### src/rtl/imem_fetch_stage.sv
// Instruction-fetch front end: drives the imem read port, tracks the fetch PC,
// handles stall/redirect and presents {inst, inst_pc, inst_valid} to decode.
module imem_fetch_stage #(
   parameter int              XLEN                = 32,
   parameter int              INST_MEM_ADDR_WIDTH = 14,
   parameter logic [XLEN-1:0] RESET_PC            = 32'h0000_0000,
   parameter logic [XLEN-1:0] NOP_INST            = 32'h0000_0013
) (
   input  logic                           clk,
   input  logic                           reset,
   input  logic                           stall,
   input  logic                           redirect_valid,
   input  logic [XLEN-1:0]                redirect_pc,
   output logic [INST_MEM_ADDR_WIDTH-1:0] imem_adrb,
   output logic                           imem_en,
   input  logic [XLEN-1:0]                imem_doutb,
   output logic [XLEN-1:0]                inst,
   output logic [XLEN-1:0]                inst_pc,
   output logic                           inst_valid,
   output logic                           misaligned_err,
   output logic [31:0]                    fetch_count
);

   typedef enum logic {
      S_BOOT = 1'b0,
      S_RUN  = 1'b1
   } state_t;

   localparam logic [XLEN-1:0] PC_STEP = XLEN'(4);

   state_t            state_reg;
   state_t            state_next;
   logic [XLEN-1:0]   pc_reg;
   logic [XLEN-1:0]   pc_next;
   logic              valid_reg;
   logic              misaligned_reg;
   logic              misaligned_next;
   logic [31:0]       fetch_count_reg;
   logic [31:0]       fetch_count_next;
   logic              fetch_en;
   logic              inst_valid_c;

   // pc_reg is the byte PC of the word currently presented on imem_doutb.
   always_ff @(posedge clk or negedge reset) begin
      if (!reset) begin
         state_reg       <= S_BOOT;
         pc_reg          <= RESET_PC;
         valid_reg       <= 1'b0;
         misaligned_reg  <= 1'b0;
         fetch_count_reg <= '0;
      end else begin
         state_reg       <= state_next;
         misaligned_reg  <= misaligned_next;
         fetch_count_reg <= fetch_count_next;
         if (fetch_en) begin
            pc_reg    <= pc_next;
            valid_reg <= 1'b1;
         end
      end
   end

   // Redirect beats everything, including the boot fetch and a stall.
   always_comb begin
      state_next       = state_reg;
      pc_next          = pc_reg + PC_STEP;
      fetch_en         = 1'b0;
      inst_valid_c     = 1'b0;
      misaligned_next  = misaligned_reg;
      fetch_count_next = fetch_count_reg;

      if (redirect_valid) begin
         pc_next = redirect_pc;
      end else if (state_reg == S_BOOT) begin
         pc_next = RESET_PC;
      end else if (stall) begin
         pc_next = pc_reg;
      end

      fetch_en = reset & ((state_reg == S_BOOT) | redirect_valid | !stall);
      if (fetch_en) begin
         state_next = S_RUN;
      end

      inst_valid_c = valid_reg & !redirect_valid & (state_reg == S_RUN);

      if (redirect_valid && (redirect_pc[1:0] != 2'b00)) begin
         misaligned_next = 1'b1;
      end

      if (inst_valid_c && !stall) begin
         fetch_count_next = fetch_count_reg + 32'd1;
      end
   end

   // Low two bits are dropped, so a misaligned target fetches its enclosing word.
   assign imem_adrb      = pc_next[INST_MEM_ADDR_WIDTH+1:2];
   assign imem_en        = fetch_en;
   assign inst_valid     = inst_valid_c;
   assign inst           = inst_valid_c ? imem_doutb : NOP_INST;
   assign inst_pc        = pc_reg;
   assign misaligned_err = misaligned_reg;
   assign fetch_count    = fetch_count_reg;

endmodule

### config.mk
export PLATFORM = asap7
export DESIGN_NAME = imem_fetch_stage
export DESIGN_NICKNAME = d
export VERILOG_FILES = /design/src/rtl/imem_fetch_stage.sv
export SDC_FILE = /design/constraint.sdc
export NUM_CORES = 1
export LEC_CHECK = 0
export BUFFER_PORTS_ARGS = -buffer_cell BUFx2_ASAP7_75t_R
export CAP_MARGIN = 40
export CORE_ASPECT_RATIO = 2
export CORE_UTILIZATION = 55
export CORNER = BC
export CTS_BUF_LIST = BUFx16f_ASAP7_75t_R
export CTS_CLUSTER_SIZE = 8
export DETAILED_ROUTE_END_ITERATION = 12
export PLACE_DENSITY = 0.91
export SLEW_MARGIN = 15
export SYNTH_ARGS = -nofsm -noshare
export SYNTH_HDL_FRONTEND = slang
export SYNTH_SLANG_ARGS = --single-unit
### constraint.sdc
# times in ps, capacitances in fF
create_clock -name clk -period 555 [get_ports clk]
set_input_delay 55.5 -clock clk [delete_from_list [all_inputs] [get_ports clk]]
set_output_delay 55.5 -clock clk [all_outputs]
set_load 1 [all_outputs]
### asap7_excerpts/config.mk
# Excerpt of asap7/config.mk
# A value set with ?= is a default, which the design's own settings replace.
export DONT_USE_CELLS          = *x1p*_ASAP7* *xp*_ASAP7*
export DONT_USE_CELLS          += SDF* ICG*
export MIN_ROUTING_LAYER       ?= M2
export MIN_CLK_ROUTING_LAYER   ?= M4
export MAX_ROUTING_LAYER       ?= M7
### asap7_excerpts/tech.lef
# Excerpt of asap7/lef/asap7_tech_1x_201209.lef
LAYER M1
  TYPE ROUTING ;
  DIRECTION VERTICAL ;
  PITCH 0.036 ;
  WIDTH 0.018 ;
END M1
LAYER M2
  TYPE ROUTING ;
  DIRECTION HORIZONTAL ;
  WIDTH 0.018 ;
  PITCH 0.045 0.036 ;
END M2
LAYER M3
  TYPE ROUTING ;
  DIRECTION VERTICAL ;
  PITCH 0.036 ;
  WIDTH 0.018 ;
END M3
LAYER M4
  TYPE ROUTING ;
  DIRECTION HORIZONTAL ;
  PITCH 0.048 ;
  WIDTH 0.024 ;
END M4
LAYER M5
  TYPE ROUTING ;
  DIRECTION VERTICAL ;
  PITCH 0.048 ;
  WIDTH 0.024 ;
END M5
LAYER M6
  TYPE ROUTING ;
  DIRECTION HORIZONTAL ;
  PITCH 0.064 ;
  WIDTH 0.032 ;
END M6
LAYER M7
  TYPE ROUTING ;
  DIRECTION VERTICAL ;
  PITCH 0.064 ;
  WIDTH 0.032 ;
  TYPE ROUTING ;
  DIRECTION VERTICAL ;
END M7
# Excerpt of asap7/lef/asap7sc7p5t_28_R_1x_220121a.lef
SITE asap7sc7p5t
  CLASS CORE ;
  SIZE 0.054 BY 0.270 ;
END asap7sc7p5t
### asap7_excerpts/setRC.tcl
# Excerpt of asap7/setRC.tcl
# Resistance in kohm and capacitance in fF, per um of wire. Final timing uses extracted values instead.
set_layer_rc -layer M2 -resistance 4.62311E-02 -capacitance 1.84542E-01
set_layer_rc -layer M3 -resistance 3.63251E-02 -capacitance 1.53955E-01
set_layer_rc -layer M4 -resistance 2.03083E-02 -capacitance 1.89434E-01
set_layer_rc -layer M5 -resistance 1.93005E-02 -capacitance 1.71593E-01
set_layer_rc -layer M6 -resistance 1.18619E-02 -capacitance 1.76146E-01
set_layer_rc -layer M7 -resistance 1.25311E-02 -capacitance 1.47030E-01
set_wire_rc -signal -resistance 3.23151E-02 -capacitance 1.73323E-01
set_wire_rc -clock -resistance 5.13971E-02 -capacitance 1.44549E-01
### asap7_excerpts/cells.lib
/* Parts of the Liberty data used for synthesis and timing (excerpt, values as in the source). It
   holds, for a selection of cell families, the type with the most total area after synthesis of the
   first run. Some cells of the worst setup path after synthesis of the first run are included.
   Delay tables are given for some arcs of that path, cut to the rows and columns near its slews and
   loads. Of an arc's conditions, only those that set its delay on the path are kept. Units and
   nominal conditions, the same in each file, are given once. Everything else is left out. */
/* asap7/lib/NLDM/asap7sc7p5t_AO_RVT_FF_nldm_211120.lib.gz */
library (asap7sc7p5t_AO_RVT_FF_nldm_211120) {
  delay_model : table_lookup;
  capacitive_load_unit (1,ff);
  leakage_power_unit : "1pW";
  time_unit : "1ps";
  voltage_unit : "1V";
  nom_temperature : 0;
  nom_voltage : 0.77;
  operating_conditions (PVT_0P77V_0C) {
    process : 1;
    temperature : 0;
    voltage : 0.77;
  }
  lu_table_template (delay_template_7x7_x1) {
    variable_1 : input_net_transition;
    variable_2 : total_output_net_capacitance;
  }
  cell (AO221x1_ASAP7_75t_R) {
    area : 0.1458;
    pin (Y) {
      direction : output;
      function : "(A1 * A2) + (B1 * B2) + (C)";
      timing () {
        related_pin : "C";
        timing_sense : positive_unate;
        timing_type : combinational;
        when : "(A1 * !A2 * B1 * !B2)";
        cell_fall (delay_template_7x7_x1) {
          index_1 ("5, 10");
          index_2 ("0.72, 1.44");
          values ( \
            "20.9785, 23.5442", \
            "22.1031, 24.6781" \
          );
        }
      }
    }
    pin (A1) {
      direction : input;
      capacitance : 0.524398;
      rise_capacitance : 0.51688;
      fall_capacitance : 0.524398;
    }
    pin (A2) {
      direction : input;
      capacitance : 0.490212;
      rise_capacitance : 0.487368;
      fall_capacitance : 0.490212;
    }
    pin (B1) {
      direction : input;
      capacitance : 0.570435;
      rise_capacitance : 0.570421;
      fall_capacitance : 0.570435;
    }
    pin (B2) {
      direction : input;
      capacitance : 0.537586;
      rise_capacitance : 0.537586;
      fall_capacitance : 0.532511;
    }
    pin (C) {
      direction : input;
      capacitance : 0.534412;
      rise_capacitance : 0.526688;
      fall_capacitance : 0.534412;
    }
  }
}
/* asap7/lib/NLDM/asap7sc7p5t_INVBUF_RVT_FF_nldm_220122.lib.gz */
library (asap7sc7p5t_INVBUF_RVT_FF_nldm_211120) {
  lu_table_template (delay_template_7x7_x1) {
    variable_1 : input_net_transition;
    variable_2 : total_output_net_capacitance;
  }
  cell (BUFx2_ASAP7_75t_R) {
    area : 0.0729;
    pin (Y) {
      direction : output;
      function : "A";
      timing () {
        related_pin : "A";
        timing_sense : positive_unate;
        timing_type : combinational;
        cell_fall (delay_template_7x7_x1) {
          index_1 ("5, 10, 20, 40");
          index_2 ("1.44, 2.88, 5.76, 11.52");
          values ( \
            "13.3951, 15.6055, 19.421, 26.363", \
            "15.033, 17.2451, 21.0313, 27.9712", \
            "18.1586, 20.3794, 24.1683, 31.066", \
            "22.9131, 25.2633, 29.1814, 36.1697" \
          );
        }
      }
    }
    pin (A) {
      direction : input;
      capacitance : 0.577042;
      rise_capacitance : 0.577042;
      fall_capacitance : 0.576706;
    }
  }
}
/* asap7/lib/NLDM/asap7sc7p5t_SIMPLE_RVT_FF_nldm_211120.lib.gz */
library (asap7sc7p5t_SIMPLE_RVT_FF_nldm_250407) {
  lu_table_template (delay_template_7x7) {
    variable_1 : input_net_transition;
    variable_2 : total_output_net_capacitance;
  }
  cell (AND2x2_ASAP7_75t_R) {
    area : 0.08748;
    cell_leakage_power : 91.3895;
    leakage_power () {
      value : 91.3895;
    }
    pin (Y) {
      direction : output;
      function : "(A * B)";
    }
    pin (A) {
      direction : input;
      capacitance : 0.565527;
      rise_capacitance : 0.565527;
      fall_capacitance : 0.554236;
    }
    pin (B) {
      direction : input;
      capacitance : 0.577011;
      rise_capacitance : 0.576139;
      fall_capacitance : 0.577011;
    }
  }
  cell (AND3x1_ASAP7_75t_R) {
    area : 0.08748;
    pin (Y) {
      direction : output;
      function : "(A * B * C)";
      timing () {
        related_pin : "C";
        timing_sense : positive_unate;
        timing_type : combinational;
        cell_fall (delay_template_7x7) {
          index_1 ("20, 40");
          index_2 ("0.72, 1.44");
          values ( \
            "15.9746, 17.9579", \
            "20.0091, 22.0642" \
          );
        }
      }
    }
    pin (A) {
      direction : input;
      capacitance : 0.653322;
      rise_capacitance : 0.652422;
      fall_capacitance : 0.653322;
    }
    pin (B) {
      direction : input;
      capacitance : 0.612447;
      rise_capacitance : 0.612447;
      fall_capacitance : 0.601276;
    }
    pin (C) {
      direction : input;
      capacitance : 0.645417;
      rise_capacitance : 0.645417;
      fall_capacitance : 0.633478;
    }
  }
  cell (OR3x1_ASAP7_75t_R) {
    area : 0.08748;
    cell_leakage_power : 72.8067;
    leakage_power () {
      value : 72.8067;
    }
    pin (Y) {
      direction : output;
      function : "(A) + (B) + (C)";
    }
    pin (A) {
      direction : input;
      capacitance : 0.653695;
      rise_capacitance : 0.653695;
      fall_capacitance : 0.652467;
    }
    pin (B) {
      direction : input;
      capacitance : 0.613187;
      rise_capacitance : 0.60146;
      fall_capacitance : 0.613187;
    }
    pin (C) {
      direction : input;
      capacitance : 0.646268;
      rise_capacitance : 0.633163;
      fall_capacitance : 0.646268;
    }
  }
  cell (OR5x1_ASAP7_75t_R) {
    area : 0.11664;
    pin (Y) {
      direction : output;
      function : "(A) + (B) + (C) + (D) + (E)";
      timing () {
        related_pin : "D";
        timing_sense : positive_unate;
        timing_type : combinational;
        cell_fall (delay_template_7x7) {
          index_1 ("10, 20");
          index_2 ("1.44, 2.88, 5.76, 11.52");
          values ( \
            "35.1254, 40.2692, 48.7728, 63.4906", \
            "36.7786, 41.9195, 50.4247, 65.15" \
          );
        }
      }
      timing () {
        related_pin : "E";
        timing_sense : positive_unate;
        timing_type : combinational;
        cell_fall (delay_template_7x7) {
          index_1 ("5, 10, 20, 40");
          index_2 ("0.72, 1.44");
          values ( \
            "31.5083, 34.6834", \
            "32.3439, 35.5111", \
            "33.7983, 36.968", \
            "36.176, 39.3605" \
          );
        }
      }
    }
    pin (A) {
      direction : input;
      capacitance : 0.56734;
      rise_capacitance : 0.56734;
      fall_capacitance : 0.565436;
    }
    pin (B) {
      direction : input;
      capacitance : 0.522478;
      rise_capacitance : 0.511084;
      fall_capacitance : 0.522478;
    }
    pin (C) {
      direction : input;
      capacitance : 0.520474;
      rise_capacitance : 0.508527;
      fall_capacitance : 0.520474;
    }
    pin (D) {
      direction : input;
      capacitance : 0.52088;
      rise_capacitance : 0.508005;
      fall_capacitance : 0.52088;
    }
    pin (E) {
      direction : input;
      capacitance : 0.561649;
      rise_capacitance : 0.547954;
      fall_capacitance : 0.561649;
    }
  }
}
/* asap7/lib/NLDM/asap7sc7p5t_SEQ_RVT_FF_nldm_220123.lib */
library (asap7sc7p5t_SEQ_RVT_FF_nldm_220123) {
  cell (DFFASRHQNx1_ASAP7_75t_R) {
    area : 0.37908;
    leakage_power () {
      value : 190.671;
    }
    pin (QN) {
      direction : output;
      function : "IQN";
    }
    pin (CLK) {
      direction : input;
      capacitance : 0.503152;
      rise_capacitance : 0.503152;
      fall_capacitance : 0.502958;
    }
    pin (D) {
      direction : input;
      capacitance : 0.623429;
      rise_capacitance : 0.623429;
      fall_capacitance : 0.620511;
    }
    pin (RESETN) {
      direction : input;
      capacitance : 0.802909;
      rise_capacitance : 0.802909;
      fall_capacitance : 0.800303;
    }
    pin (SETN) {
      direction : input;
      capacitance : 1.16446;
      rise_capacitance : 1.16211;
      fall_capacitance : 1.16446;
    }
    ff (IQN,IQNN) {
      clear : "!SETN";
      clocked_on : "CLK";
      next_state : "!D";
      preset : "!RESETN";
    }
  }
}
# Yosys cells after proc, flatten, opt, wreduce, memory -nomap -nowiden
# Cells that the tools add are included.
# op_classes
n_addsub,2
eq_ne,1
muxes,4
n_bitwise,6
n_reduce_logical,6
# op_table
operator,count
two-way mux 32 bit,4
"adder 32 x 1 -> 32 bit, second input constant",1
"adder 32 x 3 -> 32 bit, second input constant",1
bitwise AND 1 bit,3
"!= test 3 bit, second input constant",1
logical AND 1 bit,2
logical NOT 1 bit,2
OR 1 bit,2
AND reduction 2 bit,1
nonzero test 2 bit,1
inverter 1 bit,1
# word_totals
regBits,66
input_bits,68
output_inout_bits,113
wordCells,24

# Longest topological paths before layout
# Gate-level depths: netlist of the first run.
# depth
ltp_word,5
mapped_depth,8
mapped_depth_nobuf,6

# Least setup slack after synthesis of the first run
# OpenSTA, ideal clock, no wires.
# synth_path
path_kind,input -> output
startpoint,input stall
endpoint,output imem_adrb[11]
arrival_time_ps,220.0
required_ps,499.5
slack_ps,279.5
path_stages,7
path_buffers,3
path_cell_list,BUFx3 > OR5x1 > BUFx2 > OR5x1 > AND3x1 > AO221x1 > BUFx2
# synth_between
elab_chain_len,3
# synth_rtl
item,line,source
"start, declared",11,"input logic stall,"
two-way mux 32 bit,75,end else if (stall) begin
two-way mux 32 bit,73,end else if (state_reg == S_BOOT) begin
two-way mux 32 bit,71,if (redirect_valid) begin
"end, declared",14,"output logic [INST_MEM_ADDR_WIDTH-1:0] imem_adrb,"
# Every way passes these cells. The select of a mux whose other input is x is not followed.

# Worst setup path after layout of the first run
# layout_path
startpoint,input redirect_valid
endpoint,output imem_adrb[11]
# layout_between
elab_chain_len,1
# layout_rtl
item,line,source
"start, declared",12,"input logic redirect_valid,"
two-way mux 32 bit,71,
# Every way passes these cells.

# The excerpt's cells in the synthesized netlist of the first run
# synth_cells_by_type
lib_cell,count,total_area_um2
DFFASRHQNx1,66,25.019
AND2x2,43,3.762
OR3x1,37,3.237
BUFx2,42,3.062
OR5x1,8,0.933
AND3x1,9,0.787
AO221x1,5,0.729
types not in the excerpt (25),263,24.509
all cells,473,62.038

# Slew, load and delay along the worst setup path after synthesis of the first run
# OpenSTA, ideal clock, no wires.
# synth_launch
path_kind,input -> output
port_arrival_ps,55.5
# synth_arcs
lib_cell,pins,edges,input_transition_ps,fanout,output_load_fF,arc_delay_ps
BUFx3,A to Y,fall to fall,0.0,10,7.42,16.3
OR5x1,E to Y,fall to fall,15.4,1,0.58,32.5
BUFx2,A to Y,fall to fall,10.9,9,5.78,21.3
OR5x1,D to Y,fall to fall,17.3,4,2.89,41.5
AND3x1,C to Y,fall to fall,22.9,2,1.19,17.8
AO221x1,C to Y,fall to fall,8.7,1,0.58,21.3
BUFx2,A to Y,fall to fall,8.1,1,1.00,13.7
# synth_capture
arrival_time_ps,220.0
required_ps,499.5
slack_ps,279.5

==> metrics.md, run 1 <==
| Metric | Value |
|---|---|
| Status | finished clean |
| Vert. Die Dim | 17.0 um |
| Die Footprint | 162 um^2 |
| Post-synthesis cell count | 473 |
| Starting density of the core | 56.1% |
| Peak Freq | 2930 MHz |
| Final Power | 0.626 mW |
| Chip Width | 9.51 um |
| WL per Instance | 1.98 um |
| Largest net degree at the start of global routing | 56 |
| CP required | 500 ps |
| Clk sinks | 66 |
| Post-place instance area | 78.0 um^2 |
| Number of top-level design ports | 181 |
| Fin nets | 754 |
| PwrDens | 7680 nW/um^2 |
| Slew Limit Fails | 0 |
| Type of the most critical hold path | in -> async |
| Post-synthesis cell area | 62.0 um^2 |
| Hold Slack | 26.2 ps |
| # port buffers | 180 |
| Total CTS buffers | 9 |
| Mapped Avg Cell Area | 0.131 um^2 |
| Distinct cells, synth | 32 |
| GRT Util Overall | 11.8% |
| Fin cells | 801 |
| Root buf cell | BUFx16f |
| Crit share post-route | 61.6% |
| DR vias/cell | 6.62 |
| Max VDD drop | 2.79 mV |
| Layout area overhead | 31.3% |
| Crit path launch type | input pin |
| Final setup margin | 213 ps |
| Number of setup buffers added after CTS | 0 |
| Worst-path fanout max | 49 |
| #FFs+latches synth | 66 |
| CORE AREA | 111 um^2 |
| Skew final | 3.90 ps |
| Placer Congestion | 0.623 |
| Measured slew at the worst slew-check pin | 150 ps |
| Buf/Inv on CP | 4 |
| CP top delay family | buffers and inverters |
| Vias in the first global route | 5031 |
| Final min period | 342 ps |
| # Max-Cap Violations | 0 |
| Detail Route Antenna Nets | 0 |
| Deepest clock path buffer count | 2 |
| Diode count | 0 |
| CTS tree | built |
| Detailed-route DRC error count | 0 |
| CP arrival | 286 ps |
| CP Capture Type | primary output |
| Grt ovf | 0 |
| # setup viols final | 0 |
| First-pass iteration count of the detailed router | 4 |
| Final instance area | 81.4 um^2 |
| Most frequent cells in the layout | BUFx2 (180), INVx1 (73), DFFASRHQNx1 (66), TIEHIx1 (66), AND2x2 (43) |
| Final hold viol count | 0 |
| Fraction of layout cells with a size suffix above 1 | 43.3% |
| Clk Latency, worst-skew pair | 38 ps |
| Site Rows | 55 |
| CP max stage cell | BUFx2 |
| Routed Wire Length | 1580 um |
| Leakage | 42.3 nW |
| Fill cells | 548 |
| DR iter-0 viols | 97 |
| DR vias | 5300 |
| Final Util | 73.6% |
| PostCTS Resize Cnt | 0 |
| Slew HR | 53.1% |
| HPWL Detailed | 1250 um |
| Clock Pin Slew Worst Setup and Hold Paths | 8 ps |
| Hold Buf Count CTS | 0 |
| # placed instances | 785 |
| Post-synthesis sequential area ratio | 40.3% |
| Yosys warnings | 1 |
| TNS Setup | 0 ps |
| First-pass GRT wire length | 2420 um |
| DP Worst Slack | 215 ps |
| Worst-path cell chain | BUFx2, OR2x2, INVx1, BUFx6f, AND2x2, AO221x1, BUFx2 |
| CP dominant cell by count | BUFx2 |
| CP peak stage delay | 55 ps |
| Crit Path Class | in -> out |
| H-tree lvl count | 3 |
| Commonest non-fill, non-tap cell in the layout | BUFx2 |
| RSZ-0062 raised after global routing | no |
cells in the mapped netlist, drive strengths merged:
library cell  instances  area (um^2)
XOR2                  1        0.160
AND3                  9        0.787
INV                  73         3.19
OA21                 17         1.74
OR5                   9         1.06
NOR3                  1        0.160
OAI22                 2        0.292
XNOR2                24         3.91
OR2                  13         1.14
BUF                  46         3.53
OR4                  25         2.55
OAI21                13         1.52
AND2                 43         3.76
AO221                 5        0.729
TIEHI                 1       0.0437
AND5                  1        0.117
OR3                  37         3.24
NOR2                  5        0.437
OA211                 5        0.583
DFFASRHQN            66         25.0
AOI221                2        0.408
AOI22                 1        0.146
AOI211                1        0.175
AO22                  8         1.05
AO32                 14         1.63
AO21                 13         1.14
NAND2                31         2.71
AOI21                 7        0.816
cell type report:
cell class,instances,area (um^2),share of cell area (%)
tie,66,2.89,3.55
inverter,73,3.19,3.92
clock buffer,9,2.89,3.55
timing repair buffer,183,13.4,16.5
sequential,66,25.0,30.7
clock inverter,7,0.539,0.662
multi-input combinational,287,30.3,37.2
tap,110,3.21,3.94
layer usage:
metal  GRT usage (%)  vias up  wire length (um)
M1                 -     1930                 -
M2              21.6     2747               426
M4              4.60      140               202
M6                 0        0                 0
M7                 0        -                 0
M3              25.3      483               823
M5              6.24        0               130
final timing paths:
check / from / slack [ps] / cells past startpoint / endpoint
min in group clk: redirect_pc[17] / 32 / 3 / inst_pc[17]
max in group asynchronous: reset / 438 / 2 / inst_pc[2]
hold reg to reg: fetch_count[31] / 42 / 2 / fetch_count[31]
setup / recovery: redirect_valid / 213 / 7 / imem_adrb[11]
setup reg to reg: valid_reg / 277 / 6 / inst_pc[14]
hold / removal: reset / 26 / 1 / inst_pc[13]
cells by family after synthesis:
group	after synthesis	share of synthesized area [%]
buf+inv	119	10.8
other cells	1	0.0705
compound gates	88	16.5
xor+xnor	25	6.56
simple gates	174	25.7
flops	66	40.3
worst reg2reg max path: stages, from the launching register on:
cell and delay (ps):
DFFASRHQNx1 62, OR2x2 28, INVx1 42, AO21x1 27, BUFx3 41, OR2x2 44
OA211x2 20
power by group:
part / total (mW) / internal, mW / switching [mW]
Sequential: 0.211 / 0.179 / 0.0324
Clock: 0.242 / 0.153 / 0.0886
Combinational: 0.173 / 0.0948 / 0.0778
(Power assumes the default switching activity.)
==> run 2, diff against run 1 <==
--- a/config.mk
+++ b/config.mk
@@ -8,12 +8,12 @@
 export BUFFER_PORTS_ARGS = -buffer_cell BUFx2_ASAP7_75t_R
 export CAP_MARGIN = 40
 export CORE_ASPECT_RATIO = 2
-export CORE_UTILIZATION = 55
+export CORE_UTILIZATION = 46
 export CORNER = BC
 export CTS_BUF_LIST = BUFx16f_ASAP7_75t_R
 export CTS_CLUSTER_SIZE = 8
 export DETAILED_ROUTE_END_ITERATION = 12
-export PLACE_DENSITY = 0.91
+export PLACE_DENSITY = 0.82
 export SLEW_MARGIN = 15
 export SYNTH_ARGS = -nofsm -noshare
 export SYNTH_HDL_FRONTEND = slang
==> constraint.sdc (replaced) <==
# times in ps, capacitances in fF
create_clock -name clk -period 300 [get_ports clk]
set_input_delay 30 -clock clk [delete_from_list [all_inputs] [get_ports clk]]
set_output_delay 30 -clock clk [all_outputs]
set_load 1 [all_outputs]
==> run 2 against run 1 <==
  * Clock skew shrank 0.72 ps
  * Register-to-register slack got worse by 220 ps
  * Via count is 2.7% lower
  * Total power is 84% higher
  * Routed wire length up 1.9%
  * Largest power group unchanged
==> metrics.md, run 2 (same netlist as run 1, synthesis figures left out) <==
| Metric | Value |
|---|---|
| Starting density of the core | 47.0% |
| Crit share post-route | 94.4% |
| Measured slew at the worst slew-check pin | 162 ps |
| Clk Latency, worst-skew pair | 37 ps |
| Detail Route Antenna Nets | 0 |
| DR vias/cell | 6.34 |
| HPWL Detailed | 1280 um |
| Vert. Die Dim | 18.4 um |
| Chip Width | 10.2 um |
| WL per Instance | 1.98 um |
| Final min period | 283 ps |
| Skew final | 3.18 ps |
| Largest net degree at the start of global routing | 74 |
| CTS tree | built |
| Hold Buf Count CTS | 0 |
| Slew HR | 49.3% |
| Total CTS buffers | 9 |
| TNS Setup | 0 ps |
| Final Power | 1.15 mW |
| Number of setup buffers added after CTS | 0 |
| Root buf cell | BUFx16f |
| Site Rows | 60 |
| PwrDens | 14000 nW/um^2 |
| DR vias | 5157 |
| Max VDD drop | 6.00 mV |
| First-pass iteration count of the detailed router | 4 |
| DP Worst Slack | 44.4 ps |
| Routed Wire Length | 1610 um |
| # setup viols final | 0 |
| # placed instances | 798 |
| Hold Slack | 2.99 ps |
| Diode count | 0 |
| Slew Limit Fails | 0 |
| CP required | 270 ps |
| RSZ-0062 raised after global routing | no |
| Placer Congestion | 0.592 |
| Peak Freq | 3530 MHz |
| Final hold viol count | 0 |
| Clk sinks | 66 |
| Layout area overhead | 32.1% |
| Clock Pin Slew Worst Setup and Hold Paths | 8 ps |
| CORE AREA | 132 um^2 |
| Grt ovf | 0 |
| Deepest clock path buffer count | 2 |
| Worst-path fanout max | 9 |
| # port buffers | 180 |
| Die Footprint | 188 um^2 |
| Status | finished clean |
| H-tree lvl count | 3 |
| First-pass GRT wire length | 2530 um |
| Crit path launch type | flop |
| CP arrival | 253 ps |
| Detailed-route DRC error count | 0 |
| DR iter-0 viols | 142 |
| Fin cells | 814 |
| Fin nets | 757 |
| Type of the most critical hold path | in -> async |
| Final setup margin | 16.7 ps |
| GRT Util Overall | 10.6% |
| Vias in the first global route | 5143 |
| Commonest non-fill, non-tap cell in the layout | BUFx2 |
| CP Capture Type | primary output |
| # Max-Cap Violations | 0 |
| Leakage | 42.5 nW |
| Fraction of layout cells with a size suffix above 1 | 43.2% |
| PostCTS Resize Cnt | 0 |
| Number of top-level design ports | 181 |
| Most frequent cells in the layout | BUFx2 (180), INVx1 (75), DFFASRHQNx1 (66), TIEHIx1 (66), AND2x2 (43) |
| Crit Path Class | reg -> out |
-- run 2: changes by cell type in the layout (fill, tap and decap cells not counted) --
| cell | change |
|---|---|
| BUFx3 | +2 |
| INVx3 | -1 |
| BUFx6f | +1 |
| INVx5 | -1 |
| INVx1 | +2 |
-- run 2: layout make-up --
type | count | area [um^2]
inverter | 73 | 3.19
clock inverter | 7 | 0.452
multi-input combinational | 287 | 30.3
tap | 120 | 3.50
timing repair buffer | 186 | 13.8
clock buffer | 9 | 2.89
tie | 66 | 2.89
sequential | 66 | 25.0
fill | 761 | 50.1
-- run 2: path summary, 6_finish.rpt --
kind / start / endpoint / slack (ps) / cells after the start
setup / recovery: inst_pc[4] / imem_adrb[11] / 17 / 5
hold / removal: reset / inst_pc[24] / 3 / 2
setup reg to reg: inst_pc[8] / inst_pc[25] / 54 / 5
hold reg to reg: fetch_count[17] / fetch_count[17] / 43 / 1
max in group asynchronous: reset / inst_pc[29] / 238 / 2
min in group clk: redirect_pc[17] / inst_pc[17] / 7 / 3
-- run 2: power by group --
group	leakage, nW	switching [mW]	internal, mW
sequential	7.64	0.0571	0.332
combinational	31.6	0.148	0.177
clock	3.21	0.156	0.280
total	42.5	0.361	0.789
-- run 2: worst max-delay path, stage by stage, from the launching register on --
cell	delay, ps
DFFASRHQNx1	55
OR5x1	56
OR5x1	47
AND3x1	19
AO221x1	22
BUFx2	15
-- run 2: layer usage --
metal / GRT usage, % / wire [um] / vias up
M4: 4.31 / 173 / 144
M6: 0 / 0 / 0
M3: 22.7 / 853 / 390
M5: 5.78 / 129 / 2
M2: 19.1 / 456 / 2685
M1: - / - / 1936
M7: 0 / 0 / -
-- run 2: metrics by stage --
step                cell area, um^2  util, %
detailed placement             78.6     59.5
CTS                            82.0     62.0
global placement               78.6     59.5
finish                         82.0     62.0
global route                   82.0     62.0
floorplan                      64.9        -
==> run 3, diff against run 2 <==
==> constraint.sdc (replaced) <==
# times in ps, capacitances in fF
create_clock -name clk -period 300 [get_ports clk]
set_input_delay 60 -clock clk [delete_from_list [all_inputs] [get_ports clk]]
set_output_delay 60 -clock clk [all_outputs]
set_load 1 [all_outputs]
==> run 3 against run 2 <==
  * Routed wire length grew 1.5%
  * Non-clock buffer count increased by 13
  * Total power is 0.90% higher
  * Sequential share of layout area shrank 0.43 points
  * Critical path depth is the same
  * Cell count is 1.6% higher
  * Clock-buffer cell count unchanged
  * Register-to-register slack worse by 13 ps
  * Utilization up 0.88 points
  * Die area unchanged
  * Clock power is essentially flat
  * Critical endpoint unchanged
==> metrics.md, run 3 (same netlist as run 1, synthesis figures left out) <==
| Metric | Value |
|---|---|
| Slew HR | 35.0% |
| Vert. Die Dim | 18.4 um |
| Placer Congestion | 0.567 |
| Detail Route Antenna Nets | 0 |
| Fin nets | 770 |
| Max VDD drop | 5.35 mV |
| Final setup margin | 7.84 ps |
| # Max-Cap Violations | 0 |
| Worst-path cell chain | OR4x2, OR5x1, AND3x1, AO221x1, BUFx3 |
| FF-to-FF Start | valid_reg |
| # setup viols final | 0 |
| Most frequent cells in the layout | BUFx2 (179), INVx1 (75), DFFASRHQNx1 (66), TIEHIx1 (66), AND2x2 (43) |
| H-tree lvl count | 3 |
| DP Worst Slack | 17.1 ps |
| CP peak stage delay | 52 ps |
| Status | finished clean |
| Sequential power share | 33.1% |
| Switching Share | 31.3% |
| Slew Limit Fails | 0 |
| # placed instances | 804 |
| Grt ovf | 0 |
| Type of the most critical hold path | in -> async |
| Root buf cell | BUFx16f |
| Leakage | 43.6 nW |
| Die Footprint | 188 um^2 |
| Detailed-route DRC error count | 0 |
| Crit share post-route | 97.4% |
| CTS tree | built |
| CORE AREA | 132 um^2 |
| DR vias | 5330 |
| Total CTS buffers | 9 |
| First-pass GRT wire length | 2570 um |
| Largest net degree at the start of global routing | 74 |
| DR iter-0 viols | 106 |
| M4 WL | 177 um |
| Clock Pin Slew Worst Setup and Hold Paths | 8 ps |
| Starting density of the core | 47.0% |
| Crit Path Class | reg -> out |
| M4 GRT Util | 3.91% |
| CP max stage cell | DFFASRHQNx1 |
| Commonest non-fill, non-tap cell in the layout | BUFx2 |
| Fin cells | 827 |
| M3 GRT Util | 23.3% |
| Chip Width | 10.2 um |
| Grt peak-use layer | M3 |
| Layout area overhead | 34.0% |
| DR vias/cell | 6.44 |
| GRT Util Overall | 10.7% |
| HPWL Detailed | 1310 um |
| Peak Freq | 3420 MHz |
| Skew final | 3.02 ps |
| CP Capture Type | primary output |
| RR Endpoint | fetch_count[29] |
| Clk sinks | 66 |
| M2 Wirelength | 457 um |
| R2R Setup Slk | 41 ps |
| Diode count | 0 |
| First-pass iteration count of the detailed router | 6 |
| Crit path from | inst_pc[9] |
| PwrDens | 14000 nW/um^2 |
| Measured slew at the worst slew-check pin | 208 ps |
| CP required | 240 ps |
| Fraction of layout cells with a size suffix above 1 | 44.4% |
| CP arrival | 232 ps |
| Worst-path fanout max | 6 |
| FF-to-FF path depth | 6 |
| Site Rows | 60 |
| Logic pwr share | 29.2% |
| Deepest clock path buffer count | 2 |
| Pint | 0.797 mW |
| Routed Wire Length | 1640 um |
| WL per Instance | 1.98 um |
| Clk Latency, worst-skew pair | 37 ps |
| Number of top-level design ports | 181 |
| Final hold viol count | 0 |
| Final min period | 292 ps |
| Vias in the first global route | 5164 |
| Hold Slack | 33.8 ps |
| Final Util | 62.9% |
| Fill cells | 732 |
| DR WL M3 | 878 um |
| Crit path launch type | flop |
| # port buffers | 180 |
| M2 Resource Use GR | 19.7% |
| Clock power share | 37.7% |
| Sw Pwr | 0.363 mW |
run 3: stage by stage:
stage | instance area (um^2) | total power [mW] | setup TNS [ps]
floorplan | 64.9 | 0.603 | 0
global placement | 79.1 | 0.714 | 0
detailed placement | 79.1 | 0.720 | 0
CTS | 82.7 | 1.16 | 0
global route | 83.1 | 1.19 | -0.0472
finish | 83.1 | 1.16 | 0
run 3: cell type report:
cell class                 count  area [um^2]  share of cell area [%]
clock buffer                   9         2.89                    3.47
clock inverter                 7        0.452                   0.544
inverter                      73         3.19                    3.84
multi-input combinational    287         30.3                    36.4
sequential                    66         25.0                    30.1
tap                          120         3.50                    4.21
tie                           66         2.89                    3.47
timing repair buffer         199         14.9                    17.9
run 3: power groups by stage:
stage	combinational, mW	sequential [mW]	clock, mW
6_report	0.339	0.384	0.437
5_1_grt	0.356	0.388	0.450
4_1_cts	0.337	0.385	0.439
3_5_place_dp	0.328	0.392	0
3_3_place_gp	0.324	0.390	0
2_1_floorplan	0.221	0.382	0
run 3: per-layer routing:
| metal | up-vias | share of wire, % |
|---|---|---|
| M7 | - | 0 |
| M6 | 0 | 0 |
| M5 | 4 | 7.5 |
| M4 | 144 | 11 |
| M3 | 426 | 54 |
| M2 | 2795 | 28 |
| M1 | 1961 | - |
run 3: critical path, delay by kind of cell, from the launching register on:
family / cells / cell delay, ps
simple gates: 3 / 105
flops: 1 / 52
compound gates: 1 / 22
buf+inv: 1 / 14
run 3: what timing repair did:
item,in CTS,in global routing
gates resized for setup,0,2
pin swaps,0,3
setup buffers,3,4
hold endpoints to repair,0,0
endpoints found under the setup margin,1,3
hold buffers,0,0
run 3: how the worst max path moves through the flow:
stage | end | depth (start not counted)
after floorplan | imem_adrb[11] | 7
after global placement | imem_adrb[11] | 6
after detailed placement | imem_adrb[11] | 6
after CTS | imem_adrb[11] | 5
after global routing | imem_adrb[11] | 5
final | imem_adrb[11] | 5
